### config.mk
export PLATFORM = asap7
export DESIGN_NAME = serial_adder
export DESIGN_NICKNAME = d
export VERILOG_FILES = /design/src/rtl/serial_adder.sv
export SDC_FILE = /design/constraint.sdc
export NUM_CORES = 1
export LEC_CHECK = 0
export BUFFER_PORTS_ARGS = -buffer_cell BUFx2_ASAP7_75t_R
export CAP_MARGIN = 20
export CORE_UTILIZATION = 55
export CORNER = TC
export CTS_CLUSTER_DIAMETER = 30
export CTS_CLUSTER_SIZE = 20
export DETAILED_ROUTE_END_ITERATION = 8
export GPL_ROUTABILITY_DRIVEN = 0
export GPL_TIMING_DRIVEN = 0
export PLACE_DENSITY = 0.84
export RECOVER_POWER = 25
export SLEW_MARGIN = 20
export SYNTH_ARGS = -nofsm -noshare
export SYNTH_HDL_FRONTEND = slang
export SYNTH_HIERARCHICAL = 1
export SYNTH_MINIMUM_KEEP_SIZE = 0
export SYNTH_SLANG_ARGS = --single-unit
### constraint.sdc
# times in ps, capacitances in fF
create_clock -name clk -period 260 [get_ports clk]
set_input_delay 26 -clock clk [delete_from_list [all_inputs] [get_ports clk]]
set_output_delay 26 -clock clk [all_outputs]
set_load 0.5 [all_outputs]
### src/rtl/serial_adder.sv
// Bit-serial adder: operands are captured on start, summed LSB-first one bit
// per clock through a NAND-built full-adder slice, and the result is published on done.

module ha_nand (
    input  logic x,
    input  logic y,
    output logic s,
    output logic c
);
    logic n_xy;
    logic n_x;
    logic n_y;

    // Classic four-NAND XOR; the shared first gate also yields the carry.
    assign n_xy = ~(x & y);
    assign n_x  = ~(x & n_xy);
    assign n_y  = ~(y & n_xy);
    assign s    = ~(n_x & n_y);
    assign c    = ~n_xy;
endmodule

module serial_adder #(
    parameter int WIDTH = 8
) (
    input  logic             clk,
    input  logic             rst_n,
    input  logic             start,
    input  logic [WIDTH-1:0] a,
    input  logic [WIDTH-1:0] b,
    input  logic             cin,
    output logic             busy,
    output logic             done,
    output logic [WIDTH-1:0] s,
    output logic             cout
);
    localparam int CW = (WIDTH > 1) ? $clog2(WIDTH) : 1;
    localparam logic [CW-1:0] LAST_BIT = CW'(WIDTH - 1);

    typedef enum logic [1:0] {
        IDLE = 2'd0,
        ADD  = 2'd1,
        DONE = 2'd2
    } state_t;

    state_t           state_q,  state_d;
    logic [WIDTH-1:0] sra_q,    sra_d;
    logic [WIDTH-1:0] srb_q,    srb_d;
    logic [WIDTH-2:0] sum_q,    sum_d;
    logic             carry_q,  carry_d;
    logic [CW-1:0]    cnt_q,    cnt_d;
    logic [WIDTH-1:0] s_q,      s_d;
    logic             cout_q,   cout_d;
    logic             busy_q,   busy_d;
    logic             done_q,   done_d;

    // Full-adder slice on the current LSBs and the running carry.
    logic ha0_s;
    logic ha0_c;
    logic sum_bit;
    logic ha1_c;
    logic carry_new;

    ha_nand u_ha0 (
        .x (sra_q[0]),
        .y (srb_q[0]),
        .s (ha0_s),
        .c (ha0_c)
    );

    ha_nand u_ha1 (
        .x (ha0_s),
        .y (carry_q),
        .s (sum_bit),
        .c (ha1_c)
    );

    assign carry_new = ha0_c | ha1_c;

    // The sum register keeps only the WIDTH-1 bits already produced; the
    // final bit comes straight from the slice on the completing edge.
    logic [WIDTH-1:0] sum_cat;
    assign sum_cat = {sum_bit, sum_q};

    always_comb begin
        state_d = state_q;
        sra_d   = sra_q;
        srb_d   = srb_q;
        sum_d   = sum_q;
        carry_d = carry_q;
        cnt_d   = cnt_q;
        s_d     = s_q;
        cout_d  = cout_q;
        busy_d  = busy_q;
        done_d  = done_q;

        unique case (state_q)
            IDLE: begin
                if (start) begin
                    state_d = ADD;
                    sra_d   = a;
                    srb_d   = b;
                    sum_d   = '0;
                    carry_d = cin;
                    cnt_d   = '0;
                    busy_d  = 1'b1;
                    done_d  = 1'b0;
                end
            end
            ADD: begin
                sra_d   = {1'b0, sra_q[WIDTH-1:1]};
                srb_d   = {1'b0, srb_q[WIDTH-1:1]};
                sum_d   = sum_cat[WIDTH-1:1];
                carry_d = carry_new;
                cnt_d   = cnt_q + 1'b1;
                if (cnt_q == LAST_BIT) begin
                    state_d = DONE;
                    s_d     = sum_cat;
                    cout_d  = carry_new;
                    busy_d  = 1'b0;
                    done_d  = 1'b1;
                end
            end
            DONE: begin
                state_d = IDLE;
                busy_d  = 1'b0;
                done_d  = 1'b0;
            end
            default: begin
                state_d = IDLE;
                busy_d  = 1'b0;
                done_d  = 1'b0;
            end
        endcase
    end

    always_ff @(posedge clk or negedge rst_n) begin
        if (!rst_n) begin
            state_q <= IDLE;
            sra_q   <= '0;
            srb_q   <= '0;
            sum_q   <= '0;
            carry_q <= 1'b0;
            cnt_q   <= '0;
            s_q     <= '0;
            cout_q  <= 1'b0;
            busy_q  <= 1'b0;
            done_q  <= 1'b0;
        end else begin
            state_q <= state_d;
            sra_q   <= sra_d;
            srb_q   <= srb_d;
            sum_q   <= sum_d;
            carry_q <= carry_d;
            cnt_q   <= cnt_d;
            s_q     <= s_d;
            cout_q  <= cout_d;
            busy_q  <= busy_d;
            done_q  <= done_d;
        end
    end

    assign busy = busy_q;
    assign done = done_q;
    assign s    = s_q;
    assign cout = cout_q;
endmodule

==> results of run 1 <==
## worst min-delay path by stage
stage                                      end  slack (ps)  cells after the start
after floorplan            carry_q$_DFFE_PN0P_           5                      0
after global placement    sra_q[7]$_DFFE_PN0P_          49                      2
after detailed placement  sra_q[7]$_DFFE_PN0P_          50                      2
after CTS                 sra_q[7]$_DFFE_PN0P_           1                      3
after global routing      srb_q[7]$_DFFE_PN0P_         0.9                      3
final                     sra_q[5]$_DFFE_PN0P_           4                      4
## registers in the layout, summed over array words and instances (netlist names)
register  flops
carry_q       1
cout          1
s             8
sum_q         7
sra_q         8
state_q       2
srb_q         8
cnt_q         3
## area by class of cell
class                      count  area (µm²)  share of cell area [%]
sequential                    38       14.41                   42.86
multi-input combinational     93       10.02                   29.80
timing repair buffer          34       2.479                   7.375
tie                           38       1.662                   4.946
inverter                      33       1.560                   4.642
tap                           50       1.458                   4.338
buffer                        10       1.181                   3.514
clock buffer                   7      0.7727                   2.299
clock inverter                 1     0.07290                  0.2169
## synthesized netlist by cell type, types with 3 or more instances
cell type and instances:
DFFASRHQNx1 38, INVx1 30, OR3x1 16, OA211x2 15, AOI21x1 14, OA21x2 10
NAND2x1 7, OAI22x1 6, AND2x2 5, AO21x1 5, OAI21x1 4, BUFx2 3
BUFx3 3, BUFx6f 3, OR4x1 3
## power by group
group | total (mW) | switching [mW] | internal [mW] | leakage, nW
Sequential | 0.345 | 0.0570 | 0.288 | 6.54
Combinational | 0.451 | 0.212 | 0.239 | 14.0
Clock | 0.111 | 0.0576 | 0.0533 | 1.03
Total | 0.907 | 0.327 | 0.580 | 21.6
## cell families (layout without fill, tap and decap cells)
family / count (synthesis) / count (layout) / share of synthesized area [%]
flops: 38 / 38 / 52.95
buf+inv: 43 / 85 / 10.08
xor+xnor: 2 / 2 / 1.286
simple gates: 34 / 34 / 11.41
compound gates: 57 / 57 / 24.12
other cells: 1 / 38 / 0.1608
## critical path: cells and delay by family, from the launching register on
kind     cells  cell delay [ps]
buf+inv      4              103
flops        1               61
## through the flow
stage / utilization (%) / hold slack (ps) / power (mW)
2_1_floorplan: - / 4.837 / 0.7257
3_5_place_dp: 69.05 / 49.58 / 0.8009
4_1_cts: 71.32 / 1.017 / 0.9093
6_report: 71.47 / 4.322 / 0.9067
5_1_grt: 71.47 / 0.9370 / 0.9399
3_3_place_gp: 69.05 / 49.34 / 0.7911
## routing by layer
| layer | wire length, µm | vias up | global-route usage (%) |
|---|---|---|---|
| M4 | 46 | 19 | 3.333 |
| M7 | 0 | - | 0 |
| M5 | 21 | 0 | 2.781 |
| M6 | 0 | 0 | 0 |
| M1 | - | 701 | - |
| M2 | 164 | 991 | 16.14 |
| M3 | 238 | 83 | 15.77 |
==> results.rst, run 1 <==
.. list-table::
   :header-rows: 1

   * - Metric
     - Value
   * - Run status
     - finished clean
   * - Count of final max-slew check failures
     - 0
   * - Half-perimeter wire length after placement
     - 335.8 µm
   * - Highest ir drop seen on vdd
     - 5560 µV
   * - Combined global-route utilization of all metal layers
     - 7.758%
   * - Post-layout worst setup margin
     - 14.22 ps
   * - Number of detailed-routing iterations run before antenna repair
     - 4
   * - Delay of the slowest cell on the worst path
     - 61 ps
   * - Area of the die
     - 81.60 µm²
   * - Average via count per standard cell
     - 5.901
   * - Number of rows created at floorplan
     - 25
   * - Share of final-layout standard cells stronger than drive strength 1
     - 33.86%
   * - Commonest cells after routing, fill and taps aside
     - BUFx2 (42), DFFASRHQNx1 (38), TIEHIx1 (38)
   * - Maximum number of pins on one net before global-route repair
     - 39
   * - Sequential fraction of the synthesis area
     - 52.95%
   * - Setup TNS after final layout
     - 0 ps
   * - Cell count of the worst reg-to-reg path
     - 6
   * - I/O Pins
     - 31
   * - Worst slew slack as a fraction of its limit
     - 45.93%
   * - Type of the most critical hold path
     - in2reg
   * - CORE AREA
     - 47.02 µm²
   * - Worst reg2reg setup slack
     - 16 ps
   * - Chip width
     - 9.033 µm
   * - Number of vias in the routed layout
     - 1794
   * - Launching element of the worst setup path
     - state_q[1]$_DFFE_PN0P_
   * - Cell area after synthesis
     - 27.21 µm²
   * - Post-CTS setup-driven buffer insertion count
     - 0
   * - Beginning of the worst register-to-register path
     - state_q[0]$_DFFE_PN0P_
   * - Max Buffers Root-to-Sink
     - 2
   * - Layout overhead on the synthesized area
     - 23.53%
   * - Number of nets in the finished design
     - 273
   * - Total number of H-tree levels
     - 2
   * - Clock latency on the worst-skew pair
     - 53 ps
   * - # resized after CTS
     - 0
   * - Number of cells in the design after placement
     - 292
   * - Number of distinct library cells after synthesis
     - 26
   * - Critical path class
     - reg2out
   * - CTS sink cnt
     - 38
   * - Max-Cap Viols
     - 0
   * - Number of failing hold endpoints at the final stage
     - 0
   * - Leading cell types by total area after synthesis
     - DFFASRHQNx1 (53%), OA211x2 (6.4%), AOI21x1 (6.0%)
   * - Filler instances
     - 262
   * - Mean routed wirelength per cell
     - 1.543 µm
   * - Maximum fanout encountered on the critical timing path
     - 10
   * - Data arrival time of the critical path
     - 220 ps
   * - Reg clk slew, reported paths
     - 37 ps
   * - Final setup skew
     - 4.769 ps
   * - Slowest stage cell, crit path
     - DFFASRHQNx1
   * - Remaining antenna violation count
     - 0
   * - Number of remaining DRC errors
     - 0
   * - Type of origin of the critical path
     - flop
   * - Total inserted antenna cells
     - 0
   * - Area share of the leading cell type in the synthesized netlist
     - 52.95%
   * - Remaining global-route overflow
     - 0
   * - CP Capture Point
     - done
   * - Share of synthesized flip-flops with an asynchronous set or reset
     - 100.0%
   * - Kind of end point of the critical path
     - output port
   * - Post-route cell area
     - 33.61 µm²
   * - Cell-by-cell listing of the critical path
     - BUFx3 > INVx2 > BUFx6f > BUFx2
   * - Root cell of the clock tree
     - BUFx2
   * - Dominant cell type by area after synthesis
     - DFFASRHQNx1
   * - TritonCTS clock tree
     - done
   * - PD cells
     - 26980 nW/µm²
   * - End of the worst register-to-register path
     - s[5]$_DFFE_PN0P_
   * - Count of hold buffers inserted by post-cts repair
     - 3
   * - HP Start
     - a[5]
   * - Placement-stage worst setup slack
     - 21.12 ps
   * - First-pass GRT wire length
     - 787 µm
   * - Final WL
     - 469 µm
   * - First-iteration detailed-routing DRC count
     - 48
   * - Number of buffers created by CTS
     - 5
   * - Pleak
     - 21.59 nW
   * - Cells after synthesis
     - 175
   * - Slew @ Worst Pin
     - 173.0 ps
   * - Share of the cycle needed by the critical path after routing
     - 94.53%
   * - Yosys reg bits
     - 38
   * - Port Buffers
     - 30
   * - Initial cell density of the core
     - 57.86%
   * - Via count of the first global-routing pass
     - 1786
   * - Count of yosys warnings during synthesis
     - 34
   * - Setup repair after global routing missed its margin
     - no
   * - Final standard cell count with taps included and fillers excluded
     - 304
   * - Leading cell type in the layout, fill and taps excluded
     - BUFx2
   * - Y dimension of the die
     - 9.033 µm
   * - Number of failing setup endpoints in the final timing report
     - 0
   * - Tmin final
     - 245.8 ps
   * - Worst path required time
     - 234 ps
   * - Top achievable clock speed
     - 4069 MHz
   * - Post-Syn Area per Cell
     - 0.1555 µm²
   * - Placed inst area
     - 32.47 µm²
   * - Prevailing post-synth register cell
     - DFFASRHQNx1
(Power assumes the default switching activity.)
==> inputs of run 2 (changes only) <==
--- a/config.mk
+++ b/config.mk
@@ -7,18 +7,16 @@
 export LEC_CHECK = 0
 export BUFFER_PORTS_ARGS = -buffer_cell BUFx2_ASAP7_75t_R
 export CAP_MARGIN = 20
-export CORE_UTILIZATION = 55
+export CORE_UTILIZATION = 43
 export CORNER = TC
 export CTS_CLUSTER_DIAMETER = 30
 export CTS_CLUSTER_SIZE = 20
 export DETAILED_ROUTE_END_ITERATION = 8
 export GPL_ROUTABILITY_DRIVEN = 0
 export GPL_TIMING_DRIVEN = 0
-export PLACE_DENSITY = 0.84
+export PLACE_DENSITY = 0.7
 export RECOVER_POWER = 25
 export SLEW_MARGIN = 20
 export SYNTH_ARGS = -nofsm -noshare
 export SYNTH_HDL_FRONTEND = slang
-export SYNTH_HIERARCHICAL = 1
-export SYNTH_MINIMUM_KEEP_SIZE = 0
 export SYNTH_SLANG_ARGS = --single-unit
==> constraint.sdc (replaced) <==
# times in ps, capacitances in fF
create_clock -name clk -period 260 [get_ports clk]
set_input_delay 26 -clock clk [delete_from_list [all_inputs] [get_ports clk]]
set_output_delay 26 -clock clk [all_outputs]
set_load 5 [all_outputs]
==> run 2 against run 1 <==
  * Non-clock buffer count rose by 2
  * Power up 2.7%
  * Final cell count grew 1.3%
  * Critical endpoint unchanged
==> results.rst, run 2 <==
.. list-table::
   :header-rows: 1

   * - Metric
     - Value
   * - Worst slew slack as a fraction of its limit
     - 45.92%
   * - Root cell of the clock tree
     - BUFx2
   * - Total inserted antenna cells
     - 0
   * - Post-route cell area
     - 33.43 µm²
   * - Leading cell types by total area after synthesis
     - DFFASRHQNx1 (54%), OA211x2 (6.5%), AOI21x1 (6.1%)
   * - First-pass GRT wire length
     - 739 µm
   * - Cell-by-cell listing of the critical path
     - BUFx6f > INVx3 > BUFx3 > BUFx2
   * - Top achievable clock speed
     - 3972 MHz
   * - CTS sink cnt
     - 38
   * - Placed inst area
     - 32.34 µm²
   * - Combined area of the multi-input logic cells
     - 9.798 µm²
   * - Number of failing hold endpoints at the final stage
     - 0
   * - Slowest stage cell, crit path
     - DFFASRHQNx1
   * - Number of remaining DRC errors
     - 0
   * - I/O Pins
     - 31
   * - Max-Cap Viols
     - 0
   * - Kind of end point of the critical path
     - output port
   * - Number of detailed-routing iterations run before antenna repair
     - 2
   * - Port Buffers
     - 30
   * - Final setup skew
     - 5.613 ps
   * - Chip width
     - 9.909 µm
   * - Xor/xnor cell area share of the yosys netlist
     - 0%
   * - Commonest cells post-synth
     - DFFASRHQNx1 (38), INVx1 (30), OA211x2 (15), AOI21x1 (14), OR3x1 (14)
   * - Leading cell type in the layout, fill and taps excluded
     - BUFx2
   * - Final WL
     - 446 µm
   * - Maximum fanout encountered on the critical timing path
     - 10
   * - Type of origin of the critical path
     - flop
   * - Combined global-route utilization of all metal layers
     - 5.799%
   * - Commonest cells after routing, fill and taps aside
     - BUFx2 (41), DFFASRHQNx1 (38), TIEHIx1 (38)
   * - Pleak
     - 20.86 nW
   * - Share of the cycle needed by the critical path after routing
     - 96.83%
   * - Worst path required time
     - 234 ps
   * - Initial cell density of the core
     - 45.44%
   * - Count of yosys warnings during synthesis
     - 1
   * - Run status
     - finished clean
   * - Number of failing setup endpoints in the final timing report
     - 0
   * - Cells after synthesis
     - 172
   * - Slew @ Worst Pin
     - 173.1 ps
   * - Half-perimeter wire length after placement
     - 314.9 µm
   * - Layout overhead on the synthesized area
     - 24.28%
   * - Most used standard cell by instance count after synthesis
     - DFFASRHQNx1
   * - # resized after CTS
     - 0
   * - Critical path class
     - reg2out
   * - Area of the die
     - 98.19 µm²
   * - Via count of the first global-routing pass
     - 1680
   * - Clock latency on the worst-skew pair
     - 53 ps
   * - Number of vias in the routed layout
     - 1822
   * - Reg clk slew, reported paths
     - 35 ps
   * - Total area of sequential cells
     - 14.41 µm²
   * - Count of final max-slew check failures
     - 0
   * - Mean routed wirelength per cell
     - 1.448 µm
   * - Maximum number of pins on one net before global-route repair
     - 39
   * - Post-synthesis share of cell area spent on and, or, nand and nor gates
     - 11.22%
   * - Compound-cell area share of the yosys netlist
     - 24.44%
   * - Yosys reg bits
     - 38
   * - Setup TNS after final layout
     - 0 ps
   * - Post-Syn Area per Cell
     - 0.1564 µm²
   * - Number of buffers created by CTS
     - 5
   * - Area share of the leading cell type in the synthesized netlist
     - 53.55%
   * - First-iteration detailed-routing DRC count
     - 23
   * - Type of the most critical hold path
     - in2reg
   * - Cell area after synthesis
     - 26.90 µm²
   * - Remaining global-route overflow
     - 0
   * - Sequential fraction of the synthesis area
     - 53.55%
   * - Number of nets in the finished design
     - 273
   * - Share of synthesized flip-flops with an asynchronous set or reset
     - 100.0%
   * - Average via count per standard cell
     - 5.916
   * - Dominant combinational cell family by area after synthesis
     - compound AO/OA/AOI/OAI gates
   * - Max Buffers Root-to-Sink
     - 2
   * - PD cells
     - 27860 nW/µm²
   * - Dominant cell type by area after synthesis
     - DFFASRHQNx1
   * - Y dimension of the die
     - 9.909 µm
   * - Highest ir drop seen on vdd
     - 5205 µV
   * - Delay of the slowest cell on the worst path
     - 66 ps
   * - TritonCTS clock tree
     - done
   * - Share of final-layout standard cells stronger than drive strength 1
     - 34.52%
   * - Tmin final
     - 251.8 ps
   * - Number of rows created at floorplan
     - 28
   * - Setup repair after global routing missed its margin
     - no
   * - Filler instances
     - 355
   * - Prevailing post-synth register cell
     - DFFASRHQNx1
   * - Data arrival time of the critical path
     - 226 ps
   * - Remaining antenna violation count
     - 0
   * - Arithmetic-cell share of the synthesized area counting full adders, half adders and majority gates
     - 0.7588%
   * - Total number of H-tree levels
     - 2
   * - CORE AREA
     - 59.19 µm²
   * - Number of distinct library cells after synthesis
     - 25
==> run 2: kinds of logic after synthesis <==
family / after synthesis
adders and majority gates: 1
AOI/OAI and AO/OA: 57
buffers and inverters: 42
and+or+nand+nor: 33
DFF: 38
other: 1
==> run 2: where the power goes <==
part	switching, mW	total (mW)	internal [mW]
clock network	0.0560	0.0901	0.0341
logic	0.251	0.491	0.239
registers	0.0603	0.351	0.291
==> run 2: per-stage QoR <==
step	setup WS, ps	power [mW]	cells	hold slack [ps]	util (%)
6_report	8.239	0.9315	308	4.437	56.48
5_1_grt	0.2948	0.9667	308	0.9109	56.48
4_1_cts	8.415	0.9251	304	0.5745	55.91
3_5_place_dp	16.01	0.8384	295	49.76	54.63
3_3_place_gp	17.28	0.8344	295	49.35	54.63
2_1_floorplan	30.94	0.7659	209	4.837	-
==> run 2: metal layers <==
| layer | up-vias | GRT usage [%] | wire, µm |
|---|---|---|---|
| M1 | 690 | - | - |
| M2 | 1000 | 12.75 | 167 |
| M3 | 102 | 10.58 | 209 |
| M4 | 30 | 2.522 | 41 |
| M5 | 0 | 2.885 | 27 |
| M6 | 0 | 0 | 0 |
| M7 | - | 0 | 0 |
==> run 2: repair_timing <==
action,4_1_cts,5_1_grt
hold buffers,2,1
setup buffers,0,3
endpoints found under the hold margin,2,1
endpoints found under the setup margin,0,1
==> run 2: area by class of cell <==
| type | count | share of cell area, % |
|---|---|---|
| buffer | 10 | 3.532 |
| clock buffer | 6 | 1.614 |
| clock inverter | 1 | 0.2181 |
| inverter | 32 | 4.405 |
| multi-input combinational | 91 | 29.31 |
| sequential | 38 | 43.09 |
| tap | 56 | 4.884 |
| tie | 38 | 4.972 |
| timing repair buffer | 36 | 7.981 |
==> run 2: worst paths after layout <==
kind | endpoint | slack, ps | start | cells after the start
max | done | 8 | state_q[1]$_DFFE_PN0P_ | 4
min in group asynchronous | s[2]$_DFFE_PN0P_ | 11 | rst_n | 2
max in group asynchronous | srb_q[7]$_DFFE_PN0P_ | 207 | rst_n | 2
min | sra_q[7]$_DFFE_PN0P_ | 4 | a[7] | 3
max reg2reg | s[0]$_DFFE_PN0P_ | 12 | state_q[0]$_DFFE_PN0P_ | 5
min reg2reg | srb_q[5]$_DFFE_PN0P_ | 54 | srb_q[5]$_DFFE_PN0P_ | 1
==> run 2: worst max-delay path: cells and delay by family, from the launching register on <==
family / cells / cell delay [ps]
flip-flops: 1 / 66
buffers and inverters: 4 / 103
==> inputs of run 3 (changes only) <==
--- a/config.mk
+++ b/config.mk
@@ -7,16 +7,15 @@
 export LEC_CHECK = 0
 export BUFFER_PORTS_ARGS = -buffer_cell BUFx2_ASAP7_75t_R
 export CAP_MARGIN = 20
-export CORE_UTILIZATION = 43
+export CORE_UTILIZATION = 50
 export CORNER = TC
 export CTS_CLUSTER_DIAMETER = 30
 export CTS_CLUSTER_SIZE = 20
 export DETAILED_ROUTE_END_ITERATION = 8
 export GPL_ROUTABILITY_DRIVEN = 0
-export GPL_TIMING_DRIVEN = 0
-export PLACE_DENSITY = 0.7
+export PLACE_DENSITY = 0.78
 export RECOVER_POWER = 25
-export SLEW_MARGIN = 20
+export SLEW_MARGIN = 40
 export SYNTH_ARGS = -nofsm -noshare
 export SYNTH_HDL_FRONTEND = slang
 export SYNTH_SLANG_ARGS = --single-unit
==> run 3 against run 2 <==
  * First-iteration DRC count grew 120%
  * Flip-flop and latch count is the same
  * Register-to-register slack gained 11 ps
  * Fmax grew 6.2%
  * Worst hold slack lost 2.1 ps
  * Highest routed layer unchanged
==> results.rst, run 3 (synthesis gave the netlist of run 2 again) <==
.. list-table::
   :header-rows: 1

   * - Metric
     - Value
   * - Pleak
     - 19.72 nW
   * - Setup repair after global routing missed its margin
     - no
   * - Setup TNS after final layout
     - 0 ps
   * - Top achievable clock speed
     - 4220 MHz
   * - Number of failing hold endpoints at the final stage
     - 0
   * - End of the worst register-to-register path
     - s[6]$_DFFE_PN0P_
   * - Combined global-route utilization of all metal layers
     - 6.595%
   * - PD cells
     - 28530 nW/µm²
   * - Clock latency on the worst-skew pair
     - 53 ps
   * - Final setup skew
     - 4.835 ps
   * - Number of failing setup endpoints in the final timing report
     - 0
   * - # resized after CTS
     - 0
   * - Reg clk slew, reported paths
     - 36 ps
   * - CORE AREA
     - 51.18 µm²
   * - Final WL
     - 448 µm
   * - Clock Power Share
     - 11.8%
   * - Number of nets in the finished design
     - 266
   * - Worst path required time
     - 297 ps
   * - Layout overhead on the synthesized area
     - 21.73%
   * - Max-Cap Viols
     - 0
   * - I/O Pins
     - 31
   * - Tmin final
     - 237.0 ps
   * - Area of the die
     - 87.12 µm²
   * - Number of remaining DRC errors
     - 0
   * - Worst reg2reg setup slack
     - 23 ps
   * - CTS sink cnt
     - 38
   * - Run status
     - finished clean
   * - Remaining global-route overflow
     - 0
   * - Net Sw Power
     - 0.3695 mW
   * - Critical path class
     - reg2reg
   * - Number of vias in the routed layout
     - 1774
   * - Max Buffers Root-to-Sink
     - 2
   * - Port Buffers
     - 30
   * - Power share of the combinational group
     - 50.3%
   * - Sw frac
     - 39.55%
   * - Seq pwr share
     - 37.9%
   * - Highest ir drop seen on vdd
     - 5434 µV
   * - Beginning of the worst register-to-register path
     - state_q[0]$_DFFE_PN0P_
   * - Kind of end point of the critical path
     - flop
   * - Final standard cell count with taps included and fillers excluded
     - 298
   * - Maximum number of pins on one net before global-route repair
     - 39
   * - Half-perimeter wire length after placement
     - 318.8 µm
   * - Worst slew slack as a fraction of its limit
     - 47.45%
   * - Share of the cycle needed by the critical path after routing
     - 91.15%
   * - Type of origin of the critical path
     - flop
   * - Share of final-layout standard cells stronger than drive strength 1
     - 32.93%
   * - Total inserted antenna cells
     - 0
   * - Launching element of the worst setup path
     - state_q[0]$_DFFE_PN0P_
   * - P_int
     - 0.5648 mW
   * - Total number of H-tree levels
     - 2
   * - Number of cells in the design after placement
     - 286
   * - Y dimension of the die
     - 9.334 µm
   * - Cell count of the worst reg-to-reg path
     - 3
   * - Number of buffers created by CTS
     - 5
   * - First-pass GRT wire length
     - 734 µm
   * - First-iteration detailed-routing DRC count
     - 50
   * - Average via count per standard cell
     - 5.953
   * - Maximum fanout encountered on the critical timing path
     - 19
   * - Mean routed wirelength per cell
     - 1.503 µm
   * - Count of final max-slew check failures
     - 0
   * - Data arrival time of the critical path
     - 274 ps
   * - Slew @ Worst Pin
     - 168.2 ps
   * - Number of rows created at floorplan
     - 26
   * - Via count of the first global-routing pass
     - 1664
   * - Filler instances
     - 285
   * - Commonest cells after routing, fill and taps aside
     - DFFASRHQNx1 (38), TIEHIx1 (38), BUFx2 (38)
   * - Initial cell density of the core
     - 52.56%
   * - Root cell of the clock tree
     - BUFx2
   * - TritonCTS clock tree
     - done
   * - Chip width
     - 9.334 µm
   * - Remaining antenna violation count
     - 0
   * - Type of the most critical hold path
     - in2reg
   * - CP Capture Point
     - s[6]$_DFFE_PN0P_
   * - Number of detailed-routing iterations run before antenna repair
     - 4
[run 3: cell types whose count changed in the layout (fill, tap and decap cells not counted), sizes merged]
cell / change
BUF: -6
[run 3: timing repair]
item,in CTS,in global routing
setup endpoints to repair,1,0
setup buffers,1,0
hold endpoints to repair,2,4
hold buffers,2,1
[run 3: worst min-delay path by stage]
stage,startpoint,to,slack (ps),cells after the start
4_1_cts,rst_n,s[3]$_DFFE_PN0P_,0.05,1
5_1_grt,b[7],srb_q[7]$_DFFE_PN0P_,0.3,3
3_3_place_gp,a[7],sra_q[7]$_DFFE_PN0P_,50,2
3_5_place_dp,a[7],sra_q[7]$_DFFE_PN0P_,50,2
2_1_floorplan,rst_n,carry_q$_DFFE_PN0P_,5,0
6_report,b[7],srb_q[7]$_DFFE_PN0P_,2,3
[run 3: power by group through the flow]
stage                     combinational (mW)  sequential [mW]  clock, mW
after global placement                 0.456            0.361          0
after CTS                              0.471            0.355      0.111
after detailed placement               0.463            0.363          0
after global routing                   0.490            0.359      0.117
after floorplan                        0.414            0.352          0
final                                  0.470            0.354      0.111
[run 3: worst max-delay path: stages, from the launching register on]
cell and delay (ps):
DFFASRHQNx1 83, OR4x1 54, NOR2x2 45, OA21x2 36
[run 3: per-stage QoR]
stage                     utilization [%]  setup WS [ps]  cell area, µm²  hold slack [ps]  total power [mW]
final                               63.99          23.01           32.75            2.354            0.9343
after detailed placement            61.62          7.723           31.54            50.17            0.8263
after floorplan                         -          30.94           28.52            4.837            0.7659
after global routing                63.99          14.15           32.75           0.3076            0.9662
after global placement              61.62          12.78           31.54            49.80            0.8173
after CTS                           63.85          22.13           32.67          0.04946            0.9365
[run 3: metal layers]
layer	vias up	GRT usage, %	wire [µm]
M4	31	2.016	37
M3	99	13.25	217
M5	0	3.426	30
M1	677	-	-
M7	-	0	0
M6	0	0	0
M2	967	13.73	162
[run 3: layout make-up]
cell class                      instances  area (µm²)  area share [%]
Tap cell                               52       1.516           4.630
Sequential cell                        38       14.41           43.99
Clock buffer                            7      0.7727           2.360
Inverter                               32       1.473           4.497
Multi-Input combinational cell         91       9.798           29.92
Clock inverter                          1     0.07290          0.2226
Timing Repair Buffer                   39       3.047           9.305
Tie cell                               38       1.662           5.076
